===== src/rtl/song_player.sv =====
// -----------------------------------------------------------------------------
// song_player
//
// Chart sequencer that sits behind the game-flow FSM. It latches the song the
// player confirms in the menu and, while the game is in PLAY, walks that
// song's note chart in an external chart ROM. Each step is shown to the
// LED-matrix renderer for TICK_DIV clocks. When the chart ends, finish is
// raised back to the game FSM.
//
// Ports
//   clk          system clock
//   rst          asynchronous active-high reset
//   state        game FSM state code: 0 START, 1 MENU, 2 PLAY, 3 FINISH
//   song_confirm one-cycle song number (1..3) from the game FSM; 0 = none
//   rom_addr     chart ROM address {song_id, step}
//   rom_data     chart ROM word: [3] end marker, [2:0] lanes {yellow,blue,red}
//                The word must be valid one cycle after rom_addr changes.
//   lanes        lane pattern of the step currently displayed
//   lane_strobe  one-cycle pulse whenever lanes is loaded from the chart
//   step_idx     index of the step currently displayed
//   song_id      latched song number, 1..3
//   busy         high while a chart is running
//   finish       chart-complete level, held until the game leaves PLAY
//
// Parameters
//   TICK_DIV     clocks per chart step (minimum 4)
//   STEP_W       step index width; a chart holds up to 2**STEP_W steps
// -----------------------------------------------------------------------------
module song_player #(
    parameter int TICK_DIV = 2500000,
    parameter int STEP_W   = 7
) (
    input  logic              clk,
    input  logic              rst,
    input  logic [1:0]        state,
    input  logic [1:0]        song_confirm,
    output logic [STEP_W+1:0] rom_addr,
    input  logic [3:0]        rom_data,
    output logic [2:0]        lanes,
    output logic              lane_strobe,
    output logic [STEP_W-1:0] step_idx,
    output logic [1:0]        song_id,
    output logic              busy,
    output logic              finish
);

    // The tick counter must be able to hold TICK_DIV itself (see SHOW).
    localparam int TICK_W = $clog2(TICK_DIV + 1);

    localparam logic [1:0] GAME_MENU = 2'd1;
    localparam logic [1:0] GAME_PLAY = 2'd2;

    // tick holds the 1-based display clock of the current step. The FETCH
    // cycle that loads the next pattern is the last display clock of the
    // previous step, so a normal step leaves SHOW at TICK_DIV-1 while the
    // final step stays in SHOW through TICK_DIV. Every step, including the
    // last one, is therefore visible for exactly TICK_DIV clocks.
    localparam logic [TICK_W-1:0] TICK_ADDR = TICK_W'(TICK_DIV - 2);
    localparam logic [TICK_W-1:0] TICK_NEXT = TICK_W'(TICK_DIV - 1);
    localparam logic [TICK_W-1:0] TICK_LAST = TICK_W'(TICK_DIV);
    localparam logic [TICK_W-1:0] TICK_ONE  = TICK_W'(1);

    localparam logic [STEP_W-1:0] STEP_MAX  = {STEP_W{1'b1}};
    localparam logic [STEP_W-1:0] STEP_ONE  = STEP_W'(1);

    typedef enum logic [1:0] {
        IDLE  = 2'd0,
        FETCH = 2'd1,
        SHOW  = 2'd2,
        DONE  = 2'd3
    } seq_t;

    seq_t              seq_reg,      seq_next;
    logic [STEP_W+1:0] rom_addr_reg, rom_addr_next;
    logic [2:0]        lanes_reg,    lanes_next;
    logic              strobe_reg,   strobe_next;
    logic [STEP_W-1:0] step_idx_reg, step_idx_next;
    logic [1:0]        song_reg,     song_next;
    logic              busy_reg,     busy_next;
    logic              finish_reg,   finish_next;
    logic [TICK_W-1:0] tick_reg,     tick_next;
    logic [STEP_W-1:0] step_reg,     step_next;
    logic              end_reg,      end_next;

    logic              play;
    logic [STEP_W-1:0] step_inc;

    assign play     = (state == GAME_PLAY);
    assign step_inc = step_reg + STEP_ONE;

    // -------------------------------------------------------------------------
    // State and datapath registers
    // -------------------------------------------------------------------------
    always_ff @(posedge clk or posedge rst) begin
        if (rst) begin
            seq_reg      <= IDLE;
            rom_addr_reg <= '0;
            lanes_reg    <= '0;
            strobe_reg   <= 1'b0;
            step_idx_reg <= '0;
            song_reg     <= 2'd1;
            busy_reg     <= 1'b0;
            finish_reg   <= 1'b0;
            tick_reg     <= '0;
            step_reg     <= '0;
            end_reg      <= 1'b0;
        end else begin
            seq_reg      <= seq_next;
            rom_addr_reg <= rom_addr_next;
            lanes_reg    <= lanes_next;
            strobe_reg   <= strobe_next;
            step_idx_reg <= step_idx_next;
            song_reg     <= song_next;
            busy_reg     <= busy_next;
            finish_reg   <= finish_next;
            tick_reg     <= tick_next;
            step_reg     <= step_next;
            end_reg      <= end_next;
        end
    end

    // -------------------------------------------------------------------------
    // Next-state logic
    // -------------------------------------------------------------------------
    always_comb begin
        seq_next = seq_reg;
        case (seq_reg)
            IDLE: begin
                if (play) begin
                    seq_next = FETCH;
                end
            end
            FETCH: begin
                seq_next = play ? SHOW : IDLE;
            end
            SHOW: begin
                if (!play) begin
                    seq_next = IDLE;
                end else if (end_reg && (tick_reg == TICK_LAST)) begin
                    seq_next = DONE;
                end else if (!end_reg && (tick_reg == TICK_NEXT)) begin
                    seq_next = FETCH;
                end
            end
            DONE: begin
                if (!play) begin
                    seq_next = IDLE;
                end
            end
            default: begin
                seq_next = IDLE;
            end
        endcase
    end

    // -------------------------------------------------------------------------
    // Output / datapath next values
    // -------------------------------------------------------------------------
    always_comb begin
        rom_addr_next = rom_addr_reg;
        lanes_next    = lanes_reg;
        strobe_next   = 1'b0;
        step_idx_next = step_idx_reg;
        busy_next     = busy_reg;
        finish_next   = finish_reg;
        tick_next     = tick_reg;
        step_next     = step_reg;
        end_next      = end_reg;

        // Song selection only counts in the menu, which also guarantees that
        // the song cannot change underneath a running chart.
        song_next = song_reg;
        if ((state == GAME_MENU) && (song_confirm != 2'd0)) begin
            song_next = song_confirm;
        end

        case (seq_reg)
            IDLE: begin
                if (play) begin
                    rom_addr_next = {song_reg, {STEP_W{1'b0}}};
                    step_next     = '0;
                    busy_next     = 1'b1;
                    tick_next     = '0;
                    end_next      = 1'b0;
                end
            end
            FETCH: begin
                if (play) begin
                    lanes_next    = rom_data[2:0];
                    strobe_next   = 1'b1;
                    step_idx_next = step_reg;
                    tick_next     = TICK_ONE;
                    // The last addressable step ends the chart even without
                    // a marker, so the step counter never wraps into the
                    // next song's region.
                    end_next      = rom_data[3] | (step_reg == STEP_MAX);
                end else begin
                    lanes_next    = '0;
                    busy_next     = 1'b0;
                    step_idx_next = '0;
                    tick_next     = '0;
                end
            end
            SHOW: begin
                if (!play) begin
                    lanes_next    = '0;
                    busy_next     = 1'b0;
                    step_idx_next = '0;
                    tick_next     = '0;
                end else begin
                    tick_next = tick_reg + TICK_ONE;
                    if (end_reg) begin
                        if (tick_reg == TICK_LAST) begin
                            lanes_next  = '0;
                            busy_next   = 1'b0;
                            finish_next = 1'b1;
                        end
                    end else if (tick_reg == TICK_ADDR) begin
                        // Address moves two clocks before the load so the
                        // ROM word is settled when FETCH samples it.
                        step_next     = step_inc;
                        rom_addr_next = {song_reg, step_inc};
                    end
                end
            end
            DONE: begin
                if (!play) begin
                    finish_next = 1'b0;
                end
            end
            default: begin
                lanes_next = '0;
                busy_next  = 1'b0;
            end
        endcase
    end

    assign rom_addr    = rom_addr_reg;
    assign lanes       = lanes_reg;
    assign lane_strobe = strobe_reg;
    assign step_idx    = step_idx_reg;
    assign song_id     = song_reg;
    assign busy        = busy_reg;
    assign finish      = finish_reg;

endmodule


===== config.mk =====
export PLATFORM = asap7
export DESIGN_NAME = song_player
export DESIGN_NICKNAME = d
export VERILOG_FILES = /design/src/rtl/song_player.sv
export SDC_FILE = /design/constraint.sdc
export NUM_CORES = 1
export LEC_CHECK = 0
export ABC_AREA = 1
export BUFFER_PORTS_ARGS = -buffer_cell BUFx2_ASAP7_75t_R
export CORE_ASPECT_RATIO = 1.4
export CORE_MARGIN = 2
export CORE_UTILIZATION = 65
export CORNER = BC
export DETAILED_ROUTE_END_ITERATION = 10
export PLACE_DENSITY_LB_ADDON = 0.25
export SLEW_MARGIN = 20
export SYNTH_ARGS = -nofsm -noshare
export SYNTH_HDL_FRONTEND = slang
export SYNTH_SLANG_ARGS = --single-unit

===== constraint.sdc =====
# times in ps, capacitances in fF
create_clock -name clk -period 460 [get_ports clk]
set_clock_uncertainty 15 [all_clocks]
set_input_delay 46 -clock clk [delete_from_list [all_inputs] [get_ports clk]]
set_output_delay 46 -clock clk [all_outputs]
set_load 2 [all_outputs]

======== Word level (Yosys, flattened, before mapping) ========
Cells that the tools add are included.
storage, ports and cells
  logic and storage cells ................. 99
  flip-flop bits (word level) ............. 56
  output and inout port bits .............. 24
  input port bits ......................... 10
operators by class
  add/sub/neg operators ................... 2
  bitwise gates (word level) .............. 1
  equal/unequal tests ..................... 22
  reductions and logical operators ........ 19
  mux-type cells .......................... 44
operators with widths
  operator                                                                count
  22-bit equality test (second input constant)                            3
  22-bit one-hot mux with 3 select lines                                  1
  22-bit 2-to-1 mux                                                       2
  7-bit 2-to-1 mux                                                        6
  9-bit 2-to-1 mux                                                        4
  7-bit one-hot mux with 2 select lines                                   2
  22-bit by 1-bit adder with 22-bit output (second input constant)        1
  2-bit inequality test (second input constant)                           10
  9-bit one-hot mux with 2 select lines                                   1
  5-bit AND reduction                                                     3
  1-bit 2-to-1 mux                                                        13
  2-bit 2-to-1 mux                                                        6
  3-bit 2-to-1 mux                                                        4
  2-bit nonzero test                                                      5
  3-bit AND reduction                                                     3
  2-bit one-hot mux with 4 select lines                                   1
  7-bit by 1-bit adder with 7-bit output (second input constant)          1
  7-bit equality test (second input constant)                             1
  2-bit equality test (second input constant)                             3
  3-bit inequality test (second input constant)                           2
  3-bit one-hot mux with 2 select lines                                   1
  2-bit by 1-bit equality test with 1-bit output (second input constant)  2
  4-bit inequality test (second input constant)                           1
  1-bit one-hot mux with 2 select lines                                   2
  other kinds (7)                                                         10

======== Longest topological paths before layout ========
Gate-level depths: netlist (run 1).
  depth after elaboration ................. 6
  depth in mapped cells ................... 10
  depth with buffers taken out ............ 9

======== Worst setup path after synthesis (run 1) ========
OpenSTA, ideal clock, no wires.
  path kind ............................... flip-flop to flip-flop
  start point ............................. register tick_reg[17]
  end point ............................... register rom_addr_reg[0], in the netlist rom_addr[0]
  stages on the path, launching flop included .. 7
  period minus slack after synthesis ...... 203.8 ps
  required time ........................... 429.9 ps
  path slack .............................. 256.2 ps
  setup time .............................. 15.1 ps
  arrival time ............................ 173.6 ps
  path buffers ............................ 0
  cells stage by stage .................... DFFASRHQNx1 > NOR2x1 > NAND3x1 > NOR2x1 > AOI21x1 > NOR2x1 > AOI21x1
between the ends
  cells in the longest elaborated chain, start to end .. 3
RTL lines
  element                                 line  text
  start, declared                         81    logic [TICK_W-1:0] tick_reg, tick_next;
  start signal, assigned                  116   tick_reg <= tick_next;
  22-bit equality test                    218   end else if (tick_reg == TICK_ADDR) begin
  2-bit inequality test (no source line)  --
  5-bit AND reduction (no source line)    --
  end signal, assigned                    109   rom_addr_reg <= rom_addr_next;
  end, declared                           74    logic [STEP_W+1:0] rom_addr_reg, rom_addr_next;
No other way between the ends.
A chain may end at the register's enable or synchronous reset.

======== Worst setup path in the final report (run 1) ========
  start point ............................. register seq_reg[0]
  end point ............................... register tick_reg[5]
between the ends
  cells in the longest elaborated chain, start to end .. 3
  elaborated cells between the ends (all ways) .. 7
  those cells by class .................... eq/ne: 3; mux: 1; reduce/logical: 3
RTL lines
  element                                                                              line  text
  start, declared                                                                      73    seq_t seq_reg, seq_next;
  start signal, assigned                                                               108   seq_reg <= seq_next;
  2-bit equality test (tied with other cells)                                          177   case (seq_reg)
  3-bit nonzero test (no source line) / 2-bit inequality test (equally long branches)  --
  2-bit AND reduction (no source line)                                                 --
Parallel ways exist; a longest one is shown, timed or not.

==> flow_summary.yaml, run 1 <==
run_status:
  status: "finished, final reports clean"
power:
  intPower_uw: 178
  peakVddDrop_mv: 2.33
  combPwrFrac_pct: 38.5
  power_leakage_nw: 24.7
  p_seq_share_pct: 37.7
  power_density_mw_per_mm2: 6250
  clkPwrFrac_pct: 23.8
  switching_share_pct: 47.8
  p_switching_uw: 163
grt:
  grt_pass1_wl_um: 1500
  grt_max_degree: 50
  grt_pass1_vias: 3094
  gr-total-overflow: 0
  grt_use_total_pct: 7.23
detailed_routing:
  via_per_inst: 6.36
  avgRoutedWirePerCell_um: 1.75
  drc_errors: 0
  dr.first_iter.drc_count: 93
  ant_nets: 0
  wl_m2_um: 296
  m3_length_um: 525
  wirelength_um: 914
  dr_total_vias: 3312
  m4_length_um: 64
  first_pass_iters: 4
sta:
  fin_ws_ps: 176
  finalHoldViolCount: 0
  setup_violations: 0
  fin_crit_sh_pct: 61.7
  drv_slew: 0
  tightestPinTransition_ps: 121
  max_freq_ghz: 3.52
  finalCriticalPeriod_ps: 284
  rsz0062_at_grt: "false"
  maxSlewHeadroom_pct: 62.1
  tns_ps: 0
synthesis:
  async_flop_share_pct: 100
  synth_cell_types: 35
  avgSynthCellArea_um2: 0.131
  yosys-top-cells-area: "DFFASRHQNx1 39%, NAND2x1 9.1%, OAI21x1 8.7%"
  synth_top_area_cell: "DFFASRHQNx1"
  syn_area_um2: 48.2
  ys.flop_type: "DFFASRHQNx1"
  yosysSeqAreaShare_pct: 38.5
  synthSimpleGateAreaFrac_pct: 30.1
  synth_compound_area_share_pct: 21.0
  synth_comb_area_leader: "simple AND/OR/NAND/NOR gates"
  synth_top_area_share_pct: 38.5
  yosysWarnings: 1
  ys_ff_latch: 49
  synth_xor_area_share_pct: 0.998
  synth-adder-area-share_pct: 0
  syn_inst: 368
floorplanning:
  start_util_pct: 67.2
  rows: 37
  ioPinCount: 34
  die_h_um: 14.2
  core_area_um2: 71.7
  dieWidth_um: 11.3
  design.die.area_um2: 160
layout:
  area_growth_pct: 12.9
  largest_reg_flops: 22
  nFillCells: 384
  stdcell_count: 521
  fin_nets: 456
  mostFrequentLayoutCell: "INVx1"
  final_util_pct: 75.9
  layout_common_cells: "60 x INVx1, 50 x NAND2x1, 49 x DFFASRHQNx1, 49 x TIEHIx1, 43 x NOR2x1"
  diodes: 0
  drive_gt1_share_pct: 18.3
  final_area_um2: 54.5
worst_hold_path:
  hold_start: "rom_data[2]"
  min_path_type: "in2reg"
placement:
  routabilityCongestion: 0.576
  dp.cells: 511
  port_buffers: 33
  place_area_um2: 53.6
  dp_hpwl_um: 736
  dp_slack_ps: 147
critical_path:
  cp-end-kind: "register"
  crit_start: "seq_reg[0]"
  cp.required_ps: 473
  critical_path_arrival_ps: 297
  critPathMaxFanout: 14
  setup.worst_path.class: "reg2reg"
  start_kind: "register"
  worstReg2RegStart: "seq_reg[0]"
clock_network:
  clk_pin_slew_ps: 34
  cts_root_buf: "BUFx2"
  numCtsBuffers: 5
  cts_tree: "done"
  cts_buffer_depth: 2
  clock_sinks: 49
  cts_setup_buffers: 0
  htreeDepth: 2
  clock_latency_ps: 43
flow_run:
  maxCapViolations: 0
==> kinds of logic (layout without fill, tap and decap cells) <==
family,count (synthesis),count (layout)
AO/OA/AOI/OAI,90,90
buffers and inverters,79,110
flip-flops,49,49
XOR/XNOR,3,3
AND/OR/NAND/NOR,146,146
other,1,49
==> worst paths after layout <==
| kind | endpoint | slack [ps] | cells after the start |
|---|---|---|---|
| worst min-delay path | lanes[2] | 5 | 4 |
| min in group asynchronous | tick_reg[9] | 13 | 3 |
| max in group asynchronous | song_id[0] | 365 | 3 |
| worst min register to register | rom_addr[8] | 27 | 1 |
| worst max-delay path | tick_reg[5] | 176 | 5 |
| worst max register to register | tick_reg[5] | 176 | 5 |
==> routing by layer <==
metal  track usage [%]  share of wire [%]  vias up
M7                   0                  0        -
M6                   0                  0        0
M5                2.02                2.8        0
M4                1.48                7.0       29
M3                17.1                 57      176
M2                14.0                 32     1821
M1                   -                  -     1286
==> Yosys cell counts, types with 2 or more instances <==
cell,number
NOR2x1,43
AND3x1,6
DFFASRHQNx1,49
OA21x2,4
AND2x2,12
BUFx6f,5
BUFx3,3
BUFx2,5
INVx1,60
OAI21x1,36
INVx3,3
NAND2x1,50
OR4x1,5
XOR2x2,3
NOR3x1,6
NAND2x2,4
OR3x1,2
NAND3x1,7
AO21x1,15
AOI21x1,19
NOR2x2,4
AND4x1,2
OR2x2,2
AO32x1,11
OAI22x1,2
==> per-stage QoR <==
stage                     hold WS (ps)  total power, mW
after detailed placement          27.0            0.262
after global routing              1.98            0.352
final                             4.84            0.340
after CTS                         4.99            0.340
after global placement            26.7            0.260
after floorplan                   25.4            0.250
==> cell type report <==
type                    count  area (um^2)  share of cell area (%)
multi-input cells         239         25.2                    46.2
flip-flops and latches     49         18.6                    34.1
inverters                  66         3.09                    5.68
repair buffers             36         2.64                    4.85
well taps                  74         2.16                    3.96
tie cells                  49         2.14                    3.94
clock buffers               6        0.539                   0.991
clock inverters             2        0.160                   0.295
==> timing repair <==
action,CTS,global route
hold buffers,2,0
hold endpoints to repair,2,0
endpoints found under the setup margin,0,0
gates resized for setup,0,0
==> critical path, cell delays in order, from the launching register on <==
cell         delay [ps]
DFFASRHQNx1          78
NAND2x1              53
NAND2x2              51
INVx3                24
OR4x1                32
AOI21x1               9
==> power groups by stage <==
stage                     sequential, mW  clock [mW]  combinational [mW]
after global routing               0.129      0.0856               0.137
after detailed placement           0.132           0               0.130
after CTS                          0.129      0.0809               0.131
after floorplan                    0.121           0               0.129
after global placement             0.131           0               0.129
final                              0.128      0.0810               0.131
Power figures use the tool's default switching activity.
==> run 2: changes to the inputs <==
--- a/config.mk
+++ b/config.mk
@@ -9,7 +9,7 @@
 export BUFFER_PORTS_ARGS = -buffer_cell BUFx2_ASAP7_75t_R
 export CORE_ASPECT_RATIO = 1.4
 export CORE_MARGIN = 2
-export CORE_UTILIZATION = 65
+export CORE_UTILIZATION = 60
 export CORNER = BC
 export DETAILED_ROUTE_END_ITERATION = 10
 export PLACE_DENSITY_LB_ADDON = 0.25
==> constraint.sdc (replaced) <==
# times in ps, capacitances in fF
create_clock -name clk -period 270 [get_ports clk]
set_clock_uncertainty 15 [all_clocks]
set_input_delay 27 -clock clk [delete_from_list [all_inputs] [get_ports clk]]
set_output_delay 27 -clock clk [all_outputs]
set_load 2 [all_outputs]
==> run 2 against run 1 <==
  * Worst setup slack got worse by 150 ps
  * Cell count increased by 2.9%
  * Highest routed layer unchanged
  * Critical path type unchanged
  * Sequential share of layout area decreased by 0.65 points
  * Combinational power increased by 80%
  * Die area increased by 5.6%
  * First-iteration DRC count increased by 100%
  * Sequential cell count unchanged
  * Routed wire length increased by 1.3%
  * Maximum frequency increased by 14%
  * Critical endpoint unchanged
==> flow_summary.yaml, run 2 (synthesis results as in run 1) <==
critical_path:
  cp_num_cells: 7
  crit_family: "simple AND/OR/NAND/NOR gates"
  worstReg2RegStart: "seq_reg[0]"
  critPathBufInv: 2
  cp_cell_sequence: "BUFx3 -> NOR2x2 -> NOR2x2 -> NAND2x2 -> INVx3 -> OR4x1 -> AOI21x1"
  setup.worst_path.class: "reg2reg"
  slowest_delay_ps: 57
  start_kind: "register"
  cp.required_ps: 284
  r2r_cells: 7
  critical_path_arrival_ps: 263
  cp-end-kind: "register"
  reg2reg_slack_ps: 22
  critPathMaxFanout: 11
  cpMostUsedCell: "NOR2x2"
  timing.rr.end: "tick_reg[5]"
  slowest_stage: "DFFASRHQNx1"
sta:
  drv_slew: 0
  setup_violations: 0
  hold_slack_ps: 1.13
  fin_crit_sh_pct: 92.0
  max_freq_ghz: 4.03
  tns_ps: 0
  tightestPinTransition_ps: 125
  rsz0062_at_grt: "false"
  maxSlewHeadroom_pct: 60.8
  finalCriticalPeriod_ps: 248
  finalHoldViolCount: 0
detailed_routing:
  wirelength_um: 926
  dr.first_iter.drc_count: 190
  drc_errors: 0
  ant_nets: 0
  first_pass_iters: 4
  avgRoutedWirePerCell_um: 1.73
  dr_total_vias: 3353
  via_per_inst: 6.26
layout:
  area_growth_pct: 15.1
  largest_reg_flops: 22
  mostFrequentLayoutCell: "INVx1"
  fin_nets: 469
  drive_gt1_share_pct: 20.7
  nFillCells: 428
  diodes: 0
  layout_common_cells: "60 x INVx1, 50 x NAND2x1, 50 x BUFx2, 49 x DFFASRHQNx1, 49 x TIEHIx1"
  final_util_pct: 72.1
floorplanning:
  start_util_pct: 62.6
  rows: 38
  dieWidth_um: 11.6
  ioPinCount: 34
  die_h_um: 14.6
  design.die.area_um2: 169
  core_area_um2: 77.0
grt:
  grt_pass1_wl_um: 1510
  grt_pass1_vias: 3204
  gr-total-overflow: 0
  grt_use_total_pct: 6.77
  grt_max_degree: 50
run_status:
  status: "finished, final reports clean"
clock_network:
  htreeDepth: 2
  cts_root_buf: "BUFx2"
  cts_tree: "done"
  clk_pin_slew_ps: 33
  cts-resized-gates: 0
  numCtsBuffers: 5
  clock_latency_ps: 43
  cts_buffer_depth: 2
  clock_sinks: 49
power:
  power_leakage_nw: 25.4
  power_density_mw_per_mm2: 10500
  peakVddDrop_mv: 2.97
flow_run:
  maxCapViolations: 0
worst_hold_path:
  min_path_type: "in2reg"
  holdPathEnd: "lanes[1]"
  hold_start: "rom_data[1]"
  whs_path_depth: 5
placement:
  routabilityCongestion: 0.590
  dp_hpwl_um: 734
  port_buffers: 33
==> run 2: metal layers <==
metal  wire length, um  share of wire (%)  track usage [%]  vias to the layer above
M6                   0                  0                0                        0
M2                 299                 32             12.5                     1862
M5                  25                2.7             1.76                        0
M4                  54                5.8             1.45                       31
M3                 547                 59             16.6                      148
M7                   0                  0                0                        -
M1                   -                  -                -                     1312
==> run 2: how the worst max path moves through the flow <==
stage / startpoint / to / slack (ps)
finish: seq_reg[0] / tick_reg[5] / 22
global route: seq_reg[0] / tick_reg[5] / 15
CTS: seq_reg[0] / tick_reg[5] / 23
detailed placement: seq_reg[0] / tick_reg[5] / 30
global placement: seq_reg[0] / tick_reg[5] / 31
floorplan: tick_reg[17] / rom_addr[0] / 66
==> run 2: layout make-up <==
type                            instances  area (um^2)  share of cell area (%)
Inverter                               66         3.09                    5.57
Clock inverter                          1       0.0729                   0.131
Tap cell                               76         2.22                    3.99
Timing Repair Buffer                   49         3.65                    6.57
Sequential cell                        49         18.6                    33.5
Tie cell                               49         2.14                    3.86
Clock buffer                            7        0.612                    1.10
Multi-Input combinational cell        239         25.2                    45.3
==> run 2: power breakdown <==
group | internal (mW) | switching (mW) | leakage (nW)
Sequential | 0.191 | 0.0213 | 4.97
Combinational | 0.0707 | 0.165 | 20.0
Clock | 0.0488 | 0.0880 | 0.462
Total | 0.310 | 0.274 | 25.4
==> run 2: worst reg2reg max path, stage delays in order (launching register included) <==
cell         delay [ps]
DFFASRHQNx1          57
BUFx3                26
NOR2x2               19
NOR2x2               23
NAND2x2              34
INVx3                22
OR4x1                30
AOI21x1               9
==> run 2: what timing repair did <==
item / in CTS / in global routing
endpoints found under the hold margin: 10 / 2
setup buffers: 0 / 0
hold buffers: 9 / 2
==> run 2: metrics by stage <==
stage                     instances  setup WS [ps]  cell area (um^2)  power [mW]
after floorplan                 416           66.2              50.3       0.426
after global placement          517           31.1              54.0       0.446
after detailed placement        517           29.9              54.0       0.450
after CTS                       534           23.2              55.4       0.585
after global routing            536           14.7              55.5       0.606
final                           536           21.6              55.5       0.585
==> run 3: changes to the inputs <==
--- a/config.mk
+++ b/config.mk
@@ -7,9 +7,11 @@
 export LEC_CHECK = 0
 export ABC_AREA = 1
 export BUFFER_PORTS_ARGS = -buffer_cell BUFx2_ASAP7_75t_R
+export CELL_PAD_IN_SITES_DETAIL_PLACEMENT = 0
+export CELL_PAD_IN_SITES_GLOBAL_PLACEMENT = 2
 export CORE_ASPECT_RATIO = 1.4
 export CORE_MARGIN = 2
-export CORE_UTILIZATION = 60
+export CORE_UTILIZATION = 40
 export CORNER = BC
 export DETAILED_ROUTE_END_ITERATION = 10
 export PLACE_DENSITY_LB_ADDON = 0.25
==> run 3 against run 2 <==
  * The flow now finishes with violations (negative hold slack)
  * First-iteration DRC count is 58% lower
  * Cell count is 3.4% higher
  * Routed wire length is 9.3% higher
  * Total power is 3.9% higher
  * Worst setup slack worse by 3.1 ps
  * Via count is 0.60% lower
  * Hold slack worse by 1.3 ps
  * Sequential cell count stayed put
  * Critical path depth stayed put
  * Core utilization is 24 points lower
  * Largest cell class unchanged
==> flow_summary.yaml, run 3 (synthesis results as in run 1) <==
layout:
  mostFrequentLayoutCell: "INVx1"
  fin_nets: 469
  drive_gt1_share_pct: 20.7
  largest_reg_flops: 22
  diodes: 0
  final_util_pct: 48.2
  area_growth_pct: 16.5
  layout_common_cells: "60 x INVx1, 50 x NAND2x1, 49 x DFFASRHQNx1, 49 x TIEHIx1, 45 x BUFx2"
power:
  power_uw: 608
  power_density_mw_per_mm2: 10800
  power_leakage_nw: 25.6
  peakVddDrop_mv: 3.15
sta:
  tightestPinTransition_ps: 119
  tns_ps: 0
  rsz0062_at_grt: "false"
  finalCriticalPeriod_ps: 252
  hold_slack_ps: -0.170
  setup_violations: 0
  max_freq_ghz: 3.98
  maxSlewHeadroom_pct: 62.7
  drv_slew: 0
  finalHoldViolCount: 2
  fin_crit_sh_pct: 93.2
floorplanning:
  core_area_um2: 116
  rows: 47
  dieWidth_um: 13.3
  ioPinCount: 34
  die_h_um: 17.0
  start_util_pct: 41.4
  design.die.area_um2: 226
grt:
  grt_max_degree: 50
  grt_pass1_wl_um: 1610
  grt_pass1_vias: 3221
  grt_use_total_pct: 5.51
  gr-total-overflow: 0
detailed_routing:
  wirelength_um: 1010
  drc_errors: 0
  ant_nets: 0
  dr.first_iter.drc_count: 79
  dr_total_vias: 3333
  first_pass_iters: 2
  avgRoutedWirePerCell_um: 1.83
  via_per_inst: 6.02
critical_path:
  worstReg2RegStart: "seq_reg[0]"
  start_kind: "register"
  setup.worst_path.class: "reg2reg"
  cp-end-kind: "register"
  crit_start: "seq_reg[0]"
  cp.required_ps: 286
  critPathMaxFanout: 11
  critical_path_arrival_ps: 267
  r2r_cells: 7
run_status:
  status: "finished with violations"
  violations: "negative hold slack"
clock_network:
  numCtsBuffers: 5
  clock_latency_ps: 44
  cts_setup_buffers: 0
  cts_tree: "done"
  clock_sinks: 49
  cts-resized-gates: 0
  clk_pin_slew_ps: 22
  cts_root_buf: "BUFx4"
  cts_buffer_depth: 2
  htreeDepth: 2
  hold_buffers: 11
placement:
  routabilityCongestion: 0.543
  dp_hpwl_um: 779
  port_buffers: 33
flow_run:
  maxCapViolations: 0
worst_hold_path:
  min_path_type: "in2async"
run 3: power breakdown:
| part | leakage, nW | internal [mW] | switching (mW) |
|---|---|---|---|
| Clock | 0.625 | 0.0680 | 0.0905 |
| Combinational | 20.0 | 0.0709 | 0.165 |
| Sequential | 4.97 | 0.191 | 0.0225 |
run 3: final timing paths:
check	slack, ps	to
min in group clk	3	end_reg
worst min-delay path	-0.2	tick_reg[10]
worst max register to register	18	tick_reg[5]
worst max-delay path	18	tick_reg[5]
max in group asynchronous	190	song_id[0]
worst min register to register	27	rom_addr[8]
run 3: metrics by stage:
stage	instance area, um^2	setup WS [ps]	std cells
after floorplan	50.3	66.2	416
after global placement	54.5	23.4	535
after detailed placement	54.5	21.7	535
after CTS	56.2	18.9	554
after global routing	56.2	11.6	554
final	56.2	18.4	554
run 3: per-layer routing:
| metal | vias up | wire length (um) | GRT usage, % |
|---|---|---|---|
| M1 | 1312 | - | - |
| M2 | 1905 | 345 | 9.83 |
| M5 | 0 | 37 | 1.75 |
| M7 | - | 0 | 0 |
| M6 | 0 | 0 | 0 |
| M3 | 86 | 592 | 13.6 |
| M4 | 30 | 37 | 1.04 |
run 3: worst max-delay path, cell delays in order, from the launching register on:
cell and delay [ps]:
DFFASRHQNx1 65, INVx5 11, NOR2x2 23, NOR2x2 27, NAND2x2 33, INVx3 22, OR4x1 30, AOI21x1 9
run 3: area by class of cell:
type	instances	area (um^2)
Multi-Input combinational cell	239	25.2
Clock inverter	1	0.0729
Clock buffer	7	0.758
Tap cell	94	2.74
Sequential cell	49	18.6
Fill cell	679	60.3
Inverter	66	3.09
Timing Repair Buffer	49	3.65
Tie cell	49	2.14
